This run uses the IHP SG13G2 PDK with a modified .lib file. The gates' delay, capacitance and power values were changed, so the results differ from those of the original IHP SG13G2. The other PDK files (.lef, .gds, wire RC) are unchanged.

**config.mk**
```make
export PLATFORM = ihp-sg13g2
export DESIGN_NAME = multicycle_control_fsm
export DESIGN_NICKNAME = d
export VERILOG_FILES = /design/src/rtl/multicycle_control_fsm.sv
export SDC_FILE = /design/constraint.sdc
export NUM_CORES = 1
export LEC_CHECK = 0
export BUFFER_PORTS_ARGS = -buffer_cell sg13g2_buf_4
export CAP_MARGIN = 20
export CELL_PAD_IN_SITES_DETAIL_PLACEMENT = 1
export CELL_PAD_IN_SITES_GLOBAL_PLACEMENT = 1
export CORE_AREA = 30 30 117 120
export DETAILED_ROUTE_END_ITERATION = 16
export DIE_AREA = 0 0 147 150
export GPL_TIMING_DRIVEN = 1
export LIB_FILES = /design/modified/sg13g2_stdcell_typ_1p20V_25C.lib
export PLACE_DENSITY_LB_ADDON = 0.1
export SLEW_MARGIN = 0
export SYNTH_ARGS = -nofsm -noshare
export SYNTH_HDL_FRONTEND = slang
export SYNTH_SLANG_ARGS = --single-unit
```
**constraint.sdc**
```tcl
create_clock -name clk -period 1.3 [get_ports clk]
set_clock_uncertainty 0.1 [all_clocks]
set_input_delay 0.13 -clock clk [delete_from_list [all_inputs] [get_ports clk]]
set_output_delay 0.13 -clock clk [all_outputs]
set_load 0.01 [all_outputs]
```
**src/rtl/multicycle_control_fsm.sv**
```systemverilog
// Multi-cycle LEGv8 control sequencer: fetch/decode/execute/memory/writeback with
// variable-latency memory handshakes, retire counting and a sticky fault trap.
module multicycle_control_fsm #(
   parameter int unsigned CNT_W    = 16,
   parameter int unsigned MAX_WAIT = 15
) (
   input  logic             clk,
   input  logic             reset,
   input  logic             Start,
   input  logic             Stop,
   input  logic [10:0]      Opcode,
   input  logic             Zero,
   input  logic             Imem_ready,
   input  logic             Dmem_ready,
   output logic             Reg2Loc,
   output logic             ALUSrc,
   output logic [1:0]       ALUOp,
   output logic             MemtoReg,
   output logic             RegWrite,
   output logic             MemRead,
   output logic             MemWrite,
   output logic             InstrRead,
   output logic             IRWrite,
   output logic             PCWrite,
   output logic             Branch,
   output logic             UncondBranch,
   output logic             Busy,
   output logic             Illegal,
   output logic [CNT_W-1:0] Instr_count
);

   typedef enum logic [2:0] {
      StIdle, StFetch, StDecode, StExec, StMem, StWb, StFault
   } state_e;

   typedef enum logic [2:0] {
      ClsNone, ClsR, ClsLdur, ClsStur, ClsCbz, ClsB, ClsIllegal
   } cls_e;

   localparam logic [7:0] WaitLast = 8'(MAX_WAIT - 1);

   state_e           state_q, state_d;
   cls_e             cls_q, cls_d;
   cls_e             dec_cls, cls_eff;
   logic [7:0]       wait_q, wait_d;
   logic [CNT_W-1:0] count_q, count_d;
   logic             retire;

   always_ff @(posedge clk or posedge reset) begin
      if (reset) begin
         state_q <= StIdle;
         cls_q   <= ClsNone;
         wait_q  <= 8'd0;
         count_q <= '0;
      end else begin
         state_q <= state_d;
         cls_q   <= cls_d;
         wait_q  <= wait_d;
         count_q <= count_d;
      end
   end

   always_comb begin
      dec_cls = ClsIllegal;
      casez (Opcode)
         11'b10001011000, 11'b11001011000,
         11'b10001010000, 11'b10101010000: dec_cls = ClsR;
         11'b11111000010:                  dec_cls = ClsLdur;
         11'b11111000000:                  dec_cls = ClsStur;
         11'b10110100???:                  dec_cls = ClsCbz;
         11'b000101?????:                  dec_cls = ClsB;
         default:                          dec_cls = ClsIllegal;
      endcase
   end

   // The class is not latched until the end of DECODE, so DECODE uses the live decode.
   assign cls_eff = (state_q == StDecode) ? dec_cls : cls_q;

   always_comb begin
      retire = 1'b0;
      unique case (state_q)
         StExec:  retire = (cls_q == ClsCbz) || (cls_q == ClsB);
         StMem:   retire = (cls_q == ClsStur) && Dmem_ready;
         StWb:    retire = 1'b1;
         default: retire = 1'b0;
      endcase
   end

   always_comb begin
      state_d = state_q;
      cls_d   = cls_q;
      unique case (state_q)
         StIdle: begin
            if (Start && !Stop) state_d = StFetch;
         end
         StFetch: begin
            if (Imem_ready)             state_d = StDecode;
            else if (wait_q == WaitLast) state_d = StFault;
         end
         StDecode: begin
            cls_d   = dec_cls;
            state_d = (dec_cls == ClsIllegal) ? StFault : StExec;
         end
         StExec: begin
            unique case (cls_q)
               ClsR:             state_d = StWb;
               ClsLdur, ClsStur: state_d = StMem;
               ClsCbz, ClsB:     state_d = StExec;
               default:          state_d = StFault;
            endcase
         end
         StMem: begin
            if (Dmem_ready) begin
               if (cls_q == ClsLdur) state_d = StWb;
            end else if (wait_q == WaitLast) begin
               state_d = StFault;
            end
         end
         StWb:    state_d = StWb;
         StFault: state_d = StFault;
         default: state_d = StIdle;
      endcase
      if (retire) state_d = Stop ? StIdle : StFetch;
   end

   // Counts consecutive not-ready cycles; any state change restarts it.
   always_comb begin
      wait_d = 8'd0;
      if ((state_d == state_q) && ((state_q == StFetch) || (state_q == StMem))) begin
         wait_d = wait_q + 8'd1;
      end
   end

   assign count_d     = retire ? count_q + CNT_W'(1) : count_q;
   assign Instr_count = count_q;

   always_comb begin
      Reg2Loc      = 1'b0;
      ALUSrc       = 1'b0;
      ALUOp        = 2'b00;
      MemtoReg     = 1'b0;
      RegWrite     = 1'b0;
      MemRead      = 1'b0;
      MemWrite     = 1'b0;
      InstrRead    = 1'b0;
      IRWrite      = 1'b0;
      PCWrite      = 1'b0;
      Branch       = 1'b0;
      UncondBranch = 1'b0;
      Busy         = 1'b0;
      Illegal      = 1'b0;
      unique case (state_q)
         StFetch: begin
            Busy      = 1'b1;
            InstrRead = 1'b1;
            IRWrite   = Imem_ready;
         end
         StDecode, StExec, StMem, StWb: begin
            Busy    = 1'b1;
            Reg2Loc = (cls_eff == ClsStur) || (cls_eff == ClsCbz);
            PCWrite = retire;
            if (state_q == StExec) begin
               unique case (cls_q)
                  ClsR: ALUOp = 2'b10;
                  ClsLdur, ClsStur: ALUSrc = 1'b1;
                  ClsCbz: begin
                     ALUOp  = 2'b01;
                     Branch = Zero;
                  end
                  ClsB:    UncondBranch = 1'b1;
                  default: ALUOp = 2'b00;
               endcase
            end
            if (state_q == StMem) begin
               MemRead  = (cls_q == ClsLdur);
               MemWrite = (cls_q == ClsStur);
            end
            if (state_q == StWb) begin
               RegWrite = 1'b1;
               MemtoReg = (cls_q == ClsLdur);
            end
         end
         StFault: Illegal = 1'b1;
         default: Busy = 1'b0;
      endcase
   end

endmodule

```
**ihp-sg13g2_excerpts/config.mk**
```make
# Excerpt of ihp-sg13g2/config.mk
# A value set with ?= is a default, which the design's own settings replace.
export DONT_USE_CELLS += \
sg13g2_lgcp_1 \
sg13g2_sighold \
sg13g2_slgcp_1 \
sg13g2_dfrbp_2
export IO_PLACER_V ?= Metal2
export IO_PLACER_H ?= Metal3
export CORE_MARGIN ?= 17.5
export PLACE_DENSITY ?= 0.65
export MIN_ROUTING_LAYER    ?= Metal2
export MAX_ROUTING_LAYER    ?= Metal5
```
**ihp-sg13g2_excerpts/tech.lef**
```lef
# Excerpt of ihp-sg13g2/lef/sg13g2_tech.lef
LAYER Metal2
  TYPE ROUTING ;
  DIRECTION VERTICAL ;
  PITCH 0.48 ;
  WIDTH 0.20 ;
END Metal2
LAYER Metal3
  TYPE ROUTING ;
  DIRECTION HORIZONTAL ;
  PITCH 0.42 ;
  WIDTH 0.20 ;
END Metal3
LAYER Metal4
  TYPE ROUTING ;
  DIRECTION VERTICAL ;
  PITCH 0.48 ;
  WIDTH 0.20 ;
END Metal4
LAYER Metal5
  TYPE ROUTING ;
  DIRECTION HORIZONTAL ;
  PITCH 0.42 ;
  WIDTH 0.20 ;
END Metal5
# Excerpt of ihp-sg13g2/lef/sg13g2_stdcell.lef
SITE CoreSite
  CLASS CORE ;
  SIZE 0.48 BY 3.78 ;
END CoreSite
```
**ihp-sg13g2_excerpts/setRC.tcl**
```tcl
# Excerpt of ihp-sg13g2/setRC.tcl
# Resistance in kohm and capacitance in pF, per um of wire. Final timing uses extracted values instead.
set_layer_rc -layer Metal2 -resistance 2.53519E-03 -capacitance 1.69121E-04
set_layer_rc -layer Metal3 -resistance 1.54329E-03 -capacitance 1.82832E-04
set_layer_rc -layer Metal4 -resistance 6.31424E-04 -capacitance 1.66454E-04
set_layer_rc -layer Metal5 -resistance 6.84051E-04 -capacitance 8.57431E-05
set_wire_rc -signal -resistance 2.07259E-03 -capacitance 1.73072E-04
set_wire_rc -clock -resistance 2.48603E-03 -capacitance 1.44812E-04
```
**ihp-sg13g2_excerpts/modified/cells.lib**
```liberty
/* modified .lib: these are not the original PDK's values */
/* An excerpt, not the whole library; the values are the modified ones that the flow read. Cells:
   for some kinds of gate, the type with the most instances after synthesis of the first run. It
   also covers part of the worst setup path after layout of the first run. Some of that path's arcs
   have their delay table, with only the index points near the path's slews and loads. Of an arc's
   conditions, only those that set its delay on the path are kept. The other tables are samples, cut
   to their first index points. Everything else is left out. */
/* /design/modified/sg13g2_stdcell_typ_1p20V_25C.lib (modified) */
library (sg13g2_stdcell_typ_1p20V_25C) {
  delay_model : table_lookup;
  capacitive_load_unit (1,pf);
  leakage_power_unit : "1pW";
  time_unit : "1ns";
  voltage_unit : "1V";
  input_threshold_pct_fall : 50;
  input_threshold_pct_rise : 50;
  nom_voltage : 1.2;
  output_threshold_pct_fall : 50;
  output_threshold_pct_rise : 50;
  slew_lower_threshold_pct_fall : 20;
  slew_lower_threshold_pct_rise : 20;
  slew_upper_threshold_pct_fall : 80;
  slew_upper_threshold_pct_rise : 80;
  power_lut_template (POWER_7x7ds1) {
    variable_1 : input_transition_time;
    variable_2 : total_output_net_capacitance;
  }
  lu_table_template (TIMING_DELAY_7x7ds1) {
    variable_1 : input_net_transition;
    variable_2 : total_output_net_capacitance;
  }
  power_lut_template (passive_POWER_7x1ds1) {
    variable_1 : input_transition_time;
  }
  cell (sg13g2_a21oi_1) {
    area : 9.072;
    cell_leakage_power : 156.833;
    pin (Y) {
      direction : "output";
      function : "!((A1*A2)+B1)";
    }
    pin (A1) {
      direction : "input";
      capacitance : 0.00304406;
      rise_capacitance : 0.00301578;
      fall_capacitance : 0.00307234;
    }
    pin (A2) {
      direction : "input";
      capacitance : 0.00307998;
      rise_capacitance : 0.00312678;
      fall_capacitance : 0.00303319;
    }
    pin (B1) {
      direction : "input";
      capacitance : 0.00290707;
      rise_capacitance : 0.00297829;
      fall_capacitance : 0.00283587;
    }
  }
  cell (sg13g2_a22oi_1) {
    area : 10.8486;
    pin (Y) {
      direction : "output";
      function : "!((A1*A2)+(B1*B2))";
      timing () {
        related_pin : "B2";
        timing_sense : negative_unate;
        timing_type : combinational;
        when : "(A1 * !A2)";
        cell_rise (TIMING_DELAY_7x7ds1) {
          index_1 ("0.0186, 0.0966, 0.174");
          index_2 ("0.001, 0.0234");
          values ( \
            "0.0474105, 0.175853", \
            "0.0744168, 0.210153", \
            "0.0915681, 0.242858" \
          );
        }
      }
    }
    pin (A1) {
      direction : "input";
      capacitance : 0.00313465;
      rise_capacitance : 0.00311138;
      fall_capacitance : 0.00315792;
    }
    pin (A2) {
      direction : "input";
      capacitance : 0.00312665;
      rise_capacitance : 0.00317853;
      fall_capacitance : 0.00307477;
    }
    pin (B1) {
      direction : "input";
      capacitance : 0.00306825;
      rise_capacitance : 0.0032068;
      fall_capacitance : 0.00292971;
    }
    pin (B2) {
      direction : "input";
      capacitance : 0.00304554;
      rise_capacitance : 0.00310958;
      fall_capacitance : 0.00298152;
    }
  }
  cell (sg13g2_and2_1) {
    area : 9.072;
    cell_leakage_power : 222.928;
    pin (X) {
      direction : "output";
      function : "(A*B)";
      timing () {
        related_pin : "A";
        timing_sense : positive_unate;
        timing_type : combinational;
        cell_rise (TIMING_DELAY_7x7ds1) {
          index_1 ("0.0186, 0.0966");
          index_2 ("0.001, 0.0234, 0.039");
          values ( \
            "0.0543639, 0.110767, 0.146604", \
            "0.0807595, 0.137961, 0.173735" \
          );
        }
      }
    }
    pin (A) {
      direction : "input";
      capacitance : 0.00274596;
      rise_capacitance : 0.00274792;
      fall_capacitance : 0.002744;
    }
    pin (B) {
      direction : "input";
      capacitance : 0.00273901;
      rise_capacitance : 0.00279666;
      fall_capacitance : 0.00268136;
    }
  }
  cell (sg13g2_buf_2) {
    area : 9.072;
    cell_leakage_power : 373.983;
    pin (X) {
      direction : "output";
      function : "A";
    }
    pin (A) {
      direction : "input";
      capacitance : 0.00306453;
      rise_capacitance : 0.00311571;
      fall_capacitance : 0.00301336;
    }
  }
  cell (sg13g2_buf_4) {
    area : 14.5152;
    pin (X) {
      direction : "output";
      function : "A";
      timing () {
        related_pin : "A";
        timing_sense : positive_unate;
        timing_type : combinational;
        cell_rise (TIMING_DELAY_7x7ds1) {
          index_1 ("0.0186, 0.0966, 0.174");
          index_2 ("0.001, 0.0936");
          values ( \
            "0.0510211, 0.10546", \
            "0.0810446, 0.136335", \
            "0.10229, 0.15936" \
          );
        }
      }
    }
    pin (A) {
      direction : "input";
      capacitance : 0.00433152;
      rise_capacitance : 0.00451526;
      fall_capacitance : 0.00414778;
    }
  }
  cell (sg13g2_dfrbpq_1) {
    area : 48.9888;
    cell_leakage_power : 893.403;
    pin (Q) {
      direction : "output";
      function : "IQ";
      timing () {
        related_pin : "CLK";
        timing_sense : non_unate;
        timing_type : rising_edge;
        cell_fall (TIMING_DELAY_7x7ds1) {
          index_1 ("0.0186, 0.0966, 0.174");
          index_2 ("0.001, 0.0234, 0.039");
          values ( \
            "0.0910282, 0.12338, 0.143801", \
            "0.113217, 0.145643, 0.166146", \
            "0.128134, 0.160543, 0.181023" \
          );
        }
      }
    }
    pin (CLK) {
      direction : "input";
      capacitance : 0.00315744;
      rise_capacitance : 0.00338506;
      fall_capacitance : 0.00289187;
      internal_power () {
        rise_power (passive_POWER_7x1ds1) {
          index_1 ("0.0186, 0.0966, 0.174");
          values ( \
            "0.00927931, 0.00895482, 0.008977" \
          );
        }
      }
    }
    pin (D) {
      direction : "input";
      capacitance : 0.00161837;
      rise_capacitance : 0.00160686;
      fall_capacitance : 0.00162988;
    }
    pin (RESET_B) {
      direction : "input";
      capacitance : 0.00579879;
      rise_capacitance : 0.00581011;
      fall_capacitance : 0.00578935;
    }
    ff (IQ,IQN) {
      clear : "RESET_B'";
      clocked_on : "CLK";
      next_state : "D";
    }
  }
  cell (sg13g2_inv_1) {
    area : 5.4432;
    cell_leakage_power : 112.146;
    pin (Y) {
      direction : "output";
      function : "!(A)";
      timing () {
        related_pin : "A";
        timing_sense : negative_unate;
        timing_type : combinational;
        cell_rise (TIMING_DELAY_7x7ds1) {
          index_1 ("0.0186, 0.0966");
          index_2 ("0.001, 0.0234, 0.039");
          values ( \
            "0.0125445, 0.0517871, 0.0781636", \
            "0.0242984, 0.0777012, 0.105129" \
          );
        }
      }
    }
    pin (A) {
      direction : "input";
      capacitance : 0.00237998;
      rise_capacitance : 0.00242294;
      fall_capacitance : 0.00233704;
    }
  }
  cell (sg13g2_mux2_1) {
    area : 18.144;
    cell_leakage_power : 325.167;
    pin (X) {
      direction : "output";
      function : "(!S*A0)+(S*A1)";
      timing () {
        related_pin : "A0";
        timing_sense : positive_unate;
        timing_type : combinational;
        cell_rise (TIMING_DELAY_7x7ds1) {
          index_1 ("0.0186, 0.0966, 0.174");
          index_2 ("0.001, 0.0234, 0.039");
          values ( \
            "0.0575442, 0.108982, 0.141314", \
            "0.0834113, 0.135091, 0.167494", \
            "0.101014, 0.153344, 0.185851" \
          );
        }
      }
    }
    pin (A0) {
      direction : "input";
      capacitance : 0.0030308;
      rise_capacitance : 0.00307708;
      fall_capacitance : 0.00298451;
    }
    pin (A1) {
      direction : "input";
      capacitance : 0.00314422;
      rise_capacitance : 0.00319032;
      fall_capacitance : 0.00309813;
    }
    pin (S) {
      direction : "input";
      capacitance : 0.00550484;
      rise_capacitance : 0.00555528;
      fall_capacitance : 0.00545439;
    }
  }
  cell (sg13g2_nand2_1) {
    area : 7.2576;
    cell_leakage_power : 211.239;
    pin (Y) {
      direction : "output";
      function : "!(A*B)";
    }
    pin (A) {
      direction : "input";
      capacitance : 0.00349198;
      rise_capacitance : 0.00354244;
      fall_capacitance : 0.00344151;
    }
    pin (B) {
      direction : "input";
      capacitance : 0.00360353;
      rise_capacitance : 0.0037462;
      fall_capacitance : 0.00346084;
    }
  }
  cell (sg13g2_nand2_2) {
    area : 10.8864;
    pin (Y) {
      direction : "output";
      function : "!(A*B)";
      timing () {
        related_pin : "B";
        timing_sense : negative_unate;
        timing_type : combinational;
        cell_fall (TIMING_DELAY_7x7ds1) {
          index_1 ("0.0186, 0.0966");
          index_2 ("0.001, 0.0468");
          values ( \
            "0.0288442, 0.114539", \
            "0.0493257, 0.146332" \
          );
        }
      }
    }
    pin (A) {
      direction : "input";
      capacitance : 0.00676586;
      rise_capacitance : 0.00687791;
      fall_capacitance : 0.00665383;
    }
    pin (B) {
      direction : "input";
      capacitance : 0.00691289;
      rise_capacitance : 0.0072023;
      fall_capacitance : 0.00662348;
    }
  }
  cell (sg13g2_nor2_1) {
    area : 7.2576;
    cell_leakage_power : 192.383;
    pin (Y) {
      direction : "output";
      function : "!(A+B)";
      internal_power () {
        related_pin : "B";
        rise_power (POWER_7x7ds1) {
          index_1 ("0.0186, 0.0966");
          index_2 ("0.001, 0.0234, 0.039");
          values ( \
            "0.00145998, 0.00173305, 0.00173469", \
            "0.00140546, 0.0015675, 0.00159072" \
          );
        }
      }
    }
    pin (A) {
      direction : "input";
      capacitance : 0.00255417;
      rise_capacitance : 0.00253023;
      fall_capacitance : 0.00257811;
    }
    pin (B) {
      direction : "input";
      capacitance : 0.00245201;
      rise_capacitance : 0.00251393;
      fall_capacitance : 0.00239009;
    }
  }
  cell (sg13g2_nor2_2) {
    area : 10.8864;
    pin (Y) {
      direction : "output";
      function : "!(A+B)";
      timing () {
        related_pin : "A";
        timing_sense : negative_unate;
        timing_type : combinational;
        cell_rise (TIMING_DELAY_7x7ds1) {
          index_1 ("0.0186, 0.0966");
          index_2 ("0.001, 0.0234, 0.039");
          values ( \
            "0.0271823, 0.0732801, 0.104576", \
            "0.0432824, 0.0944596, 0.126305" \
          );
        }
      }
    }
    pin (A) {
      direction : "input";
      capacitance : 0.00487479;
      rise_capacitance : 0.00483638;
      fall_capacitance : 0.00491319;
    }
    pin (B) {
      direction : "input";
      capacitance : 0.00470763;
      rise_capacitance : 0.00483094;
      fall_capacitance : 0.00458431;
    }
  }
  cell (sg13g2_o21ai_1) {
    area : 9.072;
    cell_leakage_power : 188.694;
    pin (Y) {
      direction : "output";
      function : "!((A1+A2)*B1)";
      timing () {
        related_pin : "A1";
        timing_sense : negative_unate;
        timing_type : combinational;
        cell_rise (TIMING_DELAY_7x7ds1) {
          index_1 ("0.0186, 0.0966");
          index_2 ("0.001, 0.0234, 0.039");
          values ( \
            "0.0421101, 0.140885, 0.20852", \
            "0.0600694, 0.1613, 0.229113" \
          );
        }
      }
    }
    pin (A1) {
      direction : "input";
      capacitance : 0.00364127;
      rise_capacitance : 0.00374131;
      fall_capacitance : 0.00354123;
    }
    pin (A2) {
      direction : "input";
      capacitance : 0.00360785;
      rise_capacitance : 0.00380974;
      fall_capacitance : 0.00340595;
    }
    pin (B1) {
      direction : "input";
      capacitance : 0.0034664;
      rise_capacitance : 0.00356359;
      fall_capacitance : 0.00336921;
    }
  }
  cell (sg13g2_or3_1) {
    area : 12.7008;
    cell_leakage_power : 354.796;
    pin (X) {
      direction : "output";
      function : "(A+B+C)";
      timing () {
        related_pin : "B";
        timing_sense : positive_unate;
        timing_type : combinational;
        cell_fall (TIMING_DELAY_7x7ds1) {
          index_1 ("0.0186, 0.0966");
          index_2 ("0.001, 0.0234");
          values ( \
            "0.124264, 0.197001", \
            "0.151584, 0.224581" \
          );
        }
      }
    }
    pin (A) {
      direction : "input";
      capacitance : 0.0025164;
      rise_capacitance : 0.00252667;
      fall_capacitance : 0.00250615;
    }
    pin (B) {
      direction : "input";
      capacitance : 0.0024518;
      rise_capacitance : 0.00248745;
      fall_capacitance : 0.00241615;
    }
    pin (C) {
      direction : "input";
      capacitance : 0.00233099;
      rise_capacitance : 0.00242441;
      fall_capacitance : 0.00223758;
    }
  }
  cell (sg13g2_xnor2_1) {
    area : 14.5152;
    cell_leakage_power : 547.295;
    pin (Y) {
      direction : "output";
      function : "!(A^B)";
      timing () {
        related_pin : "A";
        timing_sense : non_unate;
        timing_type : combinational;
        cell_rise (TIMING_DELAY_7x7ds1) {
          index_1 ("0.0186, 0.0966");
          index_2 ("0.001, 0.0234");
          values ( \
            "0.0533082, 0.182687", \
            "0.080299, 0.214211" \
          );
        }
      }
      internal_power () {
        related_pin : "B";
        rise_power (POWER_7x7ds1) {
          index_1 ("0.0186, 0.0966, 0.174");
          index_2 ("0.001, 0.0234");
          values ( \
            "0.00596599, 0.0059412", \
            "0.0057131, 0.00583134", \
            "0.00571729, 0.0058418" \
          );
        }
      }
    }
    pin (A) {
      direction : "input";
      capacitance : 0.00494718;
      rise_capacitance : 0.00497638;
      fall_capacitance : 0.00491797;
    }
    pin (B) {
      direction : "input";
      capacitance : 0.00447771;
      rise_capacitance : 0.00449646;
      fall_capacitance : 0.00445897;
    }
  }
}
```
Results with the modified .lib:
* After elaboration in Yosys (flattened, before gate mapping)
Cells that the tools add are included.
Word-level totals: bits in registers 30, output and inout port bits 31, word-level logic and storage cells 83
Operators by class: muxes and demuxes 40, reduce and logical (&&, ||, !) cells 13, equal/unequal tests 24, $add $sub $neg 2
Operator list (number):
- equality test 11 bit (second input constant) | 6
- 2-to-1 mux 1 bit | 24
- 2-to-1 mux 3 bit | 8
- equality test 3 bit (second input constant) | 7
- case mux 3 bit (7 select lines) | 1
- adder 16 x 1 -> 16 bit (second input constant) | 1
- equality test 3 x 2 -> 1 bit (second input constant) | 5
- case mux 3 bit (5 select lines) | 1
- case mux 3 bit (3 select lines) | 1
- adder 8 x 1 -> 8 bit (second input constant) | 1
- equality test 8 x 4 -> 1 bit (second input constant) | 1
- equality test 8 bit (second input constant) | 1
- 2-to-1 mux 8 bit | 1
- OR reduction 4 bit | 2
- equality test 3 x 1 -> 1 bit (second input constant) | 2
- equality test 6 x 3 -> 1 bit (second input constant) | 1
- OR reduction 5 bit | 1
- 2-to-1 mux 2 bit | 2
- case mux 2 bit (2 select lines) | 1
- OR reduction 2 bit | 2
- equality test 3 bit | 1
- logical AND 1 bit | 3
- zero test 3 bit | 1
- logical OR 1 bit | 3
- 2 further kinds | 2

* Logic depth before layout (Yosys ltp)
Gate-level depths: netlist of the first run.
depth after elaboration 10, gate-level depth with buffers 8

* Worst setup path before layout of the first run
OpenSTA, ideal clock, no wires.
kind input-to-output, start point input port Opcode[3], end point output port Reg2Loc, arrival 0.841 ns, setup slack 0.229 ns, required time 1.070 ns, buffers on the path 0, stages on the path 6, cell sequence mux2_1 -> nor4_1 -> a221oi_1 -> nand3b_1 -> or3_1 -> a22oi_1
On the way: longest elaborated chain between the ends 7, elaborated cells on any way between the ends 14, classes of those cells eq/ne (9); mux (3); reduce/logical (2)
Ends and longest elaborated chain:
- start, declared | line 11 | input logic [10:0] Opcode,
- equality test 11 bit | line 65 | casez (Opcode)
- OR reduction 4 bit | line 65
- case mux 3 bit (5 select lines) (*) | line 65
- 2-to-1 mux 3 bit (*)
- equality test 3 x 2 -> 1 bit / equality test 3 bit (equally long branches) | line 160 | Reg2Loc = (cls_eff == ClsStur) || (cls_eff == ClsCbz);
- logical OR 1 bit (*) | line 160
- 2-to-1 mux 1 bit (*) | line 152 | unique case (state_q)
- end, declared | line 15 | output logic Reg2Loc,
Mark *: on every way between the ends. The rest lies on a longest branch, timed or not.

* Worst setup path in the final report of the first run
start point register state_q[2], end point output port Reg2Loc
On the way: longest elaborated chain between the ends 5, elaborated cells on any way between the ends 10, classes of those cells eq/ne (6); mux (2); reduce/logical (2)
Ends and longest elaborated chain:
- start, declared | line 42 | state_e state_q, state_d;
- start signal, assigned | line 51 | state_q <= StIdle;
- start signal, assigned | line 56 | state_q <= state_d;
- equality test 3 x 2 -> 1 bit | line 77, 152
- 2-to-1 mux 3 bit
- equality test 3 x 2 -> 1 bit / equality test 3 bit (equally long branches) | line 160
- logical OR 1 bit | line 160
- 2-to-1 mux 1 bit (*) | line 152
Marked as above.

* The excerpt's cells in the synthesized netlist of the first run
Instances and area:
- dfrbpq_1 | number 30, total area 1469.7 um^2
- nor2_1 | number 19, total area 137.9 um^2
- xnor2_1 | number 15, total area 217.7 um^2
- nand2_1 | number 12, total area 87.1 um^2
- inv_1 | number 12, total area 65.3 um^2
- o21ai_1 | number 7, total area 63.5 um^2
- a21oi_1 | number 6, total area 54.4 um^2
- and2_1 | number 6, total area 54.4 um^2
- a22oi_1 | number 5, total area 54.2 um^2
- buf_2 | number 2, total area 18.1 um^2
- mux2_1 | number 1, total area 18.1 um^2
- buf_4 | number 1, total area 14.5 um^2
- or3_1 | number 1, total area 12.7 um^2
- nor2_2 | number 1, total area 10.9 um^2
- other types (15) | number 69, total area 783.8 um^2
- all cells | number 187, total area 3062.5 um^2

* Slew, load and delay along the final worst setup path of the first run
With extracted wires. A load is pins plus wire; the timer also models wire resistance, so a delay can differ from the table's value at that load.
Launch: kind reg-to-output, launch clock arrival 0.1564 ns
Arcs:
- dfrbpq_1 | arc CLK to Q, transitions rise to fall, input wire delay 0.0000 ns, input transition 0.0282 ns, fanout 5, load 0.0255 pF, arc delay 0.1288 ns, arrival at the output 0.2852 ns
- nor2_2 | arc A to Y, transitions fall to rise, input wire delay 0.0001 ns, input transition 0.0496 ns, fanout 3, load 0.0184 pF, arc delay 0.0708 ns, arrival at the output 0.3561 ns
- nand2_2 | arc B to Y, transitions rise to fall, input wire delay 0.0001 ns, input transition 0.0640 ns, fanout 4, load 0.0199 pF, arc delay 0.0787 ns, arrival at the output 0.4350 ns
- a221oi_1 | arc C1 to Y, transitions fall to rise, input wire delay 0.0000 ns, input transition 0.0672 ns, fanout 1, load 0.0052 pF, arc delay 0.1066 ns, arrival at the output 0.5417 ns
- a22oi_1 | arc B1 to Y, transitions rise to fall, input wire delay 0.0000 ns, input transition 0.1273 ns, fanout 2, load 0.0082 pF, arc delay 0.1038 ns, arrival at the output 0.6456 ns
- buf_1 | arc A to X, transitions fall to fall, input wire delay 0.0000 ns, input transition 0.0779 ns, fanout 2, load 0.0082 pF, arc delay 0.0688 ns, arrival at the output 0.7144 ns
- or3_1 | arc B to X, transitions fall to fall, input wire delay 0.0001 ns, input transition 0.0256 ns, fanout 1, load 0.0037 pF, arc delay 0.1355 ns, arrival at the output 0.8500 ns
- a22oi_1 | arc B2 to Y, transitions fall to rise, input wire delay 0.0000 ns, input transition 0.0349 ns, fanout 1, load 0.0066 pF, arc delay 0.0853 ns, arrival at the output 0.9354 ns
- buf_4 | arc A to X, transitions rise to rise, input wire delay 0.0001 ns, input transition 0.0950 ns, fanout 1, load 0.0156 pF, arc delay 0.0891 ns, arrival at the output 1.0245 ns
At the end point: arrival 1.0248 ns, required time 1.0700 ns, setup slack 0.0452 ns

Results with the modified .lib:
==> metrics, run 1 <==
Req. time, crit path=around 1.1 ns; Starting Density=0.408; Setup Viol. Count Final=0; Worst Path Arrival=a little over 1 ns; Mean Syn Cell Area=between 15 and 20 sq um; critical path depth=8; Hold WC Path Type=primary input to flip-flop; pin count of the biggest net entering global routing=9; vias in the first global route=between 1500 and 2000; drt drc=0; TritonCTS clock tree=done; switching share of power=0.329; Synth-to-Final Area Change=30.8%; area leader, netlist=dfrbpq_1; overall power=roughly 2700 uW; most used cell, CP=a22oi_1; # diodes=0; sequential share of power=0.527; Total Wirelength=about 7400 um; initial antenna violation count=0; CTS Buf Count=9; status=finished clean; Tmin final=approximately 1.3 ns; Tcrit/Tclk final=0.965; Mapped Area=between 0.003 and 0.004 sq mm; DR iter-0 viols=around 100; #FFs+latches synth=30; io pins=between 40 and 50; worst-margin pin slew=~0.30 ns; Root Driver=buf_4; Max-Cap Viols=0; crit path capture=Reg2Loc; core area=roughly 0.0075 sq mm; Port Buf Inserts=48; delay-heaviest family, CP=compound AO/OA/AOI/OAI gates; launching point of the worst reg2reg path=cls_q[2]; Max H-tree Level=3; total grt overflow=0; Synth area leaders=dfrbpq_1, xnor2_1, nor2_1; crit-path cells=nor2_2, nand2_2, a221oi_1, a22oi_1, buf_1, or3_1, a22oi_1, buf_4; antenna-violating nets left=0; layout cell share with drive strength beyond 1=0.264; per-cell routed wire length=roughly 29 um; Final Slew Violations=0; Pwr per Cell Area=between 600 and 700 mW/mm^2; max-fanout violation count=0; FMAX=between 700 and 800 MHz; via count=around 1600; Die X=~150 um; CP startpoint=state_q[2]; Detailed Place HPWL=about 6000 um; CP Capture Type=output port; die height=150 um; Syn Inst Count=187; Final nets=276; Hold Vio Cnt, Final=0; LEAKAGE=0.330 uW; CTS Buffer Depth=2; Yosys top cell area share=0.480; worst-path maximum fanout=5; gr usage total=0.0459; Clock Latency Late Sink=~0.16 ns; WP buf/inv=2; NetSw=~900 uW; CP Class=flip-flop to output port; cells on worst reg2reg path=7; Worst IR Drop VDD=~3900 uV; # Taps=0; Gate power share=0.297; Seq/Total Area, Yosys=0.480; worst reg2reg endpoint=Instr_count[15]; Setup crit start kind=flip-flop; clock transition at the registers of the reported paths=about 0.030 ns; drt via density=between 6 and 7; Post-CTS Hold Fix Bufs=0; cell row count=23; Int Power=~1800 uW; Worst R2R Setup Slack=0.11 ns; DIE AREA=0.0221 sq mm; Clk pwr share=0.176; first-pass GRT wire length=11100 um; clk sinks=30; CP max-delay cell=or3_1; Fin Setup TNS=0 ns; gp weighted congestion=0.534; syn nets=205; Warnings, synthesis=1; slowest stage delay, CP=0.14 ns; headroom to the max-slew limit=0.879; Synth cell types=29; DR pass1 iterations=4
metal layers:
layer,GRT usage,up-vias,wire (um)
Metal1,-,812,-
Metal2,0.126,771,4320
Metal3,0.0648,19,2970
Metal4,0,0,129
Metal5,0,-,0
worst min-delay path by stage:
| stage | depth (start not counted) | startpoint | endpoint | slack, ns |
|---|---|---|---|---|
| 6_report | 3 | Stop | state_q[0] | 0.03 |
| 3_3_place_gp | 1 | Instr_count[15] | Instr_count[15] | 0.08 |
| 5_1_grt | 3 | Stop | state_q[0] | 0.03 |
| 4_1_cts | 3 | Stop | state_q[0] | 0.03 |
| 2_1_floorplan | 1 | wait_q[0] | wait_q[0] | 0.07 |
| 3_5_place_dp | 1 | Instr_count[15] | Instr_count[15] | 0.08 |
worst register-to-register path: stages (launching register included):
cell and delay [ns]:
dfrbpq_1 0.13, nand3b_1 0.15, nor4_2 0.13, a22oi_1 0.10
buf_2 0.10, nor4_2 0.17, nand4_1 0.14, xnor2_1 0.10
registers in the layout, indices dropped and copies added (netlist names):
signal       count
Instr_count     16
cls_q            3
state_q          3
wait_q           8
power groups by stage:
stage	Clock [uW]	Combinational, uW	Sequential, uW
after floorplan	0	438	1360
after global placement	0	716	1390
after detailed placement	0	749	1400
after CTS	478	759	1400
after global routing	512	884	1420
final	469	791	1400
cell families after synthesis:
logic type             Yosys count  synth area share
AO/OA/AOI/OAI                   23            0.0787
XOR/XNOR                        23             0.109
buffers and inverters           16            0.0344
flip-flops                      30             0.480
multiplexers                     1           0.00592
AND/OR/NAND/NOR                 94             0.292
repair_timing:
action	CTS	global route
pin swaps	0	2
setup buffers	0	4
resized for setup	2	2
setup endpoints to repair	1	1
stage by stage:
stage / worst slack (ns) / instance area, sq um / util / std cells / hold slack (ns)
3_5_place_dp: 0.0902 / 3810 / 0.507 / 243 / 0.0832
6_report: 0.0452 / 4010 / 0.533 / 258 / 0.0319
4_1_cts: 0.0498 / 3960 / 0.528 / 254 / 0.0271
3_3_place_gp: 0.117 / 3810 / 0.507 / 243 / 0.0798
2_1_floorplan: 0.229 / 3060 / - / 187 / 0.0677
5_1_grt: -0.0231 / 4010 / 0.533 / 258 / 0.0319
cell type report:
class                           instances  area [sq um]
Clock buffer                           11           149
Fill cell                             522          3510
Inverter                               12          65.3
Multi-Input combinational cell        141          1510
Sequential cell                        30          1470
Timing Repair Buffer                   64           816
Yosys cell counts (all sizes together):
master	n
mux2	1
dfrbpq	30
a221oi	3
buf	4
a21oi	6
nand3	6
nor2	20
and2	6
nor2b	6
xnor2	15
o21ai	7
nor3	10
xor2	8
and3	3
nand2b	9
and4	2
nor4	6
nand4	9
a21o	2
nand2	12
nand3b	4
a22oi	5
inv	12
or3	1
cells in the final DEF (no fill, tap or decap):
| cell | n |
|---|---|
| buf_4 | 57 |
| dfrbpq_1 | 30 |
| nor2_1 | 18 |
| xnor2_1 | 15 |
| buf_1 | 14 |
| inv_1 | 12 |
| nand2_1 | 11 |
| nand2b_1 | 9 |
| nand4_1 | 9 |
| nor3_1 | 9 |
| xor2_1 | 8 |
| o21ai_1 | 7 |
| nand3_1 | 6 |
| nor2b_1 | 6 |
| and2_1 | 6 |
| a21oi_1 | 6 |
| a22oi_1 | 5 |
| nand3b_1 | 4 |
| buf_2 | 4 |
| nor4_2 | 3 |
| and3_1 | 3 |
| nor4_1 | 3 |
| a221oi_1 | 3 |
| and4_1 | 2 |
| a21o_1 | 2 |
| nor2_2 | 2 |
| mux2_1 | 1 |
| nand2_2 | 1 |
| or3_1 | 1 |
| nor3_2 | 1 |
Power figures use the tool's default switching activity.
==> run 2, diff against run 1 <==
--- a/config.mk
+++ b/config.mk
@@ -5,13 +5,13 @@
 export SDC_FILE = /design/constraint.sdc
 export NUM_CORES = 1
 export LEC_CHECK = 0
-export BUFFER_PORTS_ARGS = -buffer_cell sg13g2_buf_4
 export CAP_MARGIN = 20
 export CELL_PAD_IN_SITES_DETAIL_PLACEMENT = 1
 export CELL_PAD_IN_SITES_GLOBAL_PLACEMENT = 1
 export CORE_AREA = 30 30 117 120
 export DETAILED_ROUTE_END_ITERATION = 16
 export DIE_AREA = 0 0 147 150
+export DONT_BUFFER_PORTS = 1
 export GPL_TIMING_DRIVEN = 1
 export LIB_FILES = /design/modified/sg13g2_stdcell_typ_1p20V_25C.lib
 export PLACE_DENSITY_LB_ADDON = 0.1
Results with the modified .lib:
==> run 2 against run 1 <==
  * Core utilization shrank 9.3 points
  * Power decreased by 8.1%
  * Clock power hardly changed
  * Sequential power about the same
  * Largest cell class unchanged
==> metrics, run 2 (same netlist as run 1, synthesis figures left out) <==
Clock Latency Late Sink=0.16 ns (about the same); Worst R2R Setup Slack=0.17 ns (was 0.11 ns); TritonCTS clock tree=done (unchanged); CP Class=primary input to output port (was flip-flop to output port); clock transition at the registers of the reported paths=0.03 ns (about the same); hold path start=Opcode[1] (was Stop); max-fanout violation count=0 (unchanged); Inst Count DP=197 (was 243); die height=150 um (unchanged); DR iter-0 viols=68 (was 103); CP Capture Type=output port (unchanged); first-pass GRT wire length=9960 um (was 11100 um); drt via density=6.57 (was 6.21); Setup crit start kind=primary input (was flip-flop); area of the multi-input gates=0.00149 sq mm (was 0.00151 sq mm); worst-margin pin slew=0.298 ns (was 0.303 ns); drt drc=0 (unchanged); Worst IR Drop VDD=3540 uV (was 3870 uV); status=finished clean (unchanged); DR WL Metal4=15 um (was 129 um); Final nets=228 (was 276); Req. time, crit path=1.07 ns (about the same); core area=0.00751 sq mm (unchanged); WP buf/inv=0 (was 2); Final Slew Violations=0 (unchanged); Tmin final=1.21 ns (was 1.25 ns); # diodes=0 (unchanged); per-cell routed wire length=31.7 um (was 28.7 um); CTS Buf Count=9 (unchanged); launching point of the worst reg2reg path=cls_q[2] (unchanged); total grt overflow=0 (unchanged); antenna-violating nets left=0 (unchanged); Max-Cap Viols=0 (unchanged); FF+latch area=0.00147 sq mm (unchanged); CP startpoint=Opcode[3] (was state_q[2]); Pwr per Cell Area=739 mW/mm^2 (was 664 mW/mm^2); max reg flops=16 (unchanged); # Taps=0 (unchanged); Synth-to-Final Area Change=8.12% (was 30.8%); Hold WC Path Type=primary input to flip-flop (unchanged); CTS Buffer Depth=2 (unchanged); vias in the first global route=1431 (was 1669); Max H-tree Level=3 (unchanged); Metal3 wire length=2780 um (was 2970 um); headroom to the max-slew limit=0.881 (was 0.879); Setup Viol. Count Final=0 (unchanged); io pins=49 (unchanged); Port Buf Inserts=0 (was 48); DIE AREA=0.0221 sq mm (unchanged); commonest non-fill, non-tap cell in the layout=dfrbpq_1 (was buf_4); worst-path maximum fanout=3 (was 5); Fin Setup TNS=0 ns (unchanged); placed standard-cell area=0.00313 sq mm (was 0.00381 sq mm); gp weighted congestion=0.533 (was 0.534); fill cell instance count of the final layout=527 (was 522); crit-path cells=mux2_1, nor4_1, a221oi_1, nand3b_1, or3_1, a22oi_1 (was nor2_2, nand2_2, a221oi_1, a22oi_1, buf_1, or3_1, a22oi_1, buf_4); Worst Path Arrival=0.98 ns (was 1.02 ns); Tcrit/Tclk final=0.927 (was 0.965); design area=0.00331 sq mm (was 0.00401 sq mm); setup bufs post-CTS=0 (unchanged); clk sinks=30 (unchanged); unrepaired setup endpoints after global routing=false; Starting Density=0.408 (unchanged); initial antenna violation count=0 (unchanged); routed length on Metal2=3860 um (was 4320 um); Die X=147 um (unchanged); Detailed Place HPWL=5490 um (was 5970 um); commonest non-fill, non-tap cells in the layout=dfrbpq_1, nor2_1, xnor2_1 (was buf_4, dfrbpq_1, nor2_1); cell row count=23 (unchanged); slowest stage delay, CP=0.17 ns (was 0.14 ns); FMAX=829 MHz (was 797 MHz); layout cell share with drive strength beyond 1=0.0810 (was 0.264); via count=1380 (was 1602); final std cells w/o fill=210 (was 258); Hold Vio Cnt, Final=0 (unchanged); CP max-delay cell=nor4_1 (was or3_1); Root Driver=buf_4 (unchanged); gr usage total=0.0418 (was 0.0459); Total Wirelength=6660 um (was 7420 um); delay-heaviest family, CP=simple AND/OR/NAND/NOR gates (was compound AO/OA/AOI/OAI gates); pin count of the biggest net entering global routing=9 (unchanged); DR pass1 iterations=4 (unchanged); LEAKAGE=0.369 uW (was 0.330 uW)
==> run 2: cell count changes in the layout (fill, tap and decap cells not counted), sizes merged <==
cell / change
buf: -50
dlygate4sd3: +2
==> run 2: cell type report <==
class	instances	share of cell area
multi-input cells	141	0.450
flip-flops and latches	30	0.444
clock buffers	11	0.0449
repair buffers	16	0.0411
inverters	12	0.0197
==> run 2: timing repair <==
action                                 in CTS  in global routing
hold buffers                                2                  0
setup endpoints to repair                   0                  1
endpoints found under the hold margin       2                  0
gates resized for setup                     0                  1
==> run 2: worst register-to-register path: stages, from the launching register on <==
cell      delay, ns
dfrbpq_1       0.13
nand3b_1       0.14
nor4_2         0.10
a22oi_1        0.09
buf_2          0.10
nor4_2         0.16
nand4_1        0.14
xnor2_1        0.10
==> run 2: path summary, 6_finish.rpt <==
path	to	cells past startpoint
min	cls_q[0]	2
min in group asynchronous	Instr_count[5]	2
max in group asynchronous	Instr_count[15]	3
min reg2reg	wait_q[0]	1
max reg2reg	Instr_count[15]	7
max	Reg2Loc	6
==> run 2: through the flow <==
stage          total power [uW]  setup slack [ns]   util  hold slack [ns]
6_report                   2450            0.0944  0.441           0.0309
3_3_place_gp               1970             0.140  0.416           0.0817
3_5_place_dp               1990            0.0952  0.416           0.0810
4_1_cts                    2470            0.0863  0.440           0.0311
5_1_grt                    2600            0.0217  0.441           0.0326
2_1_floorplan              1800             0.229      -           0.0677
==> run 2: report_power, final <==
part	total (uW)	internal, uW	switching (uW)
Combinational	571	189	381
Sequential	1410	1240	168
Clock	466	224	242
==> run 2: metal layers <==
metal   global-route usage  share of wire
Metal5                   0              0
Metal4                   0         0.0023
Metal3              0.0620           0.42
Metal2               0.111           0.58
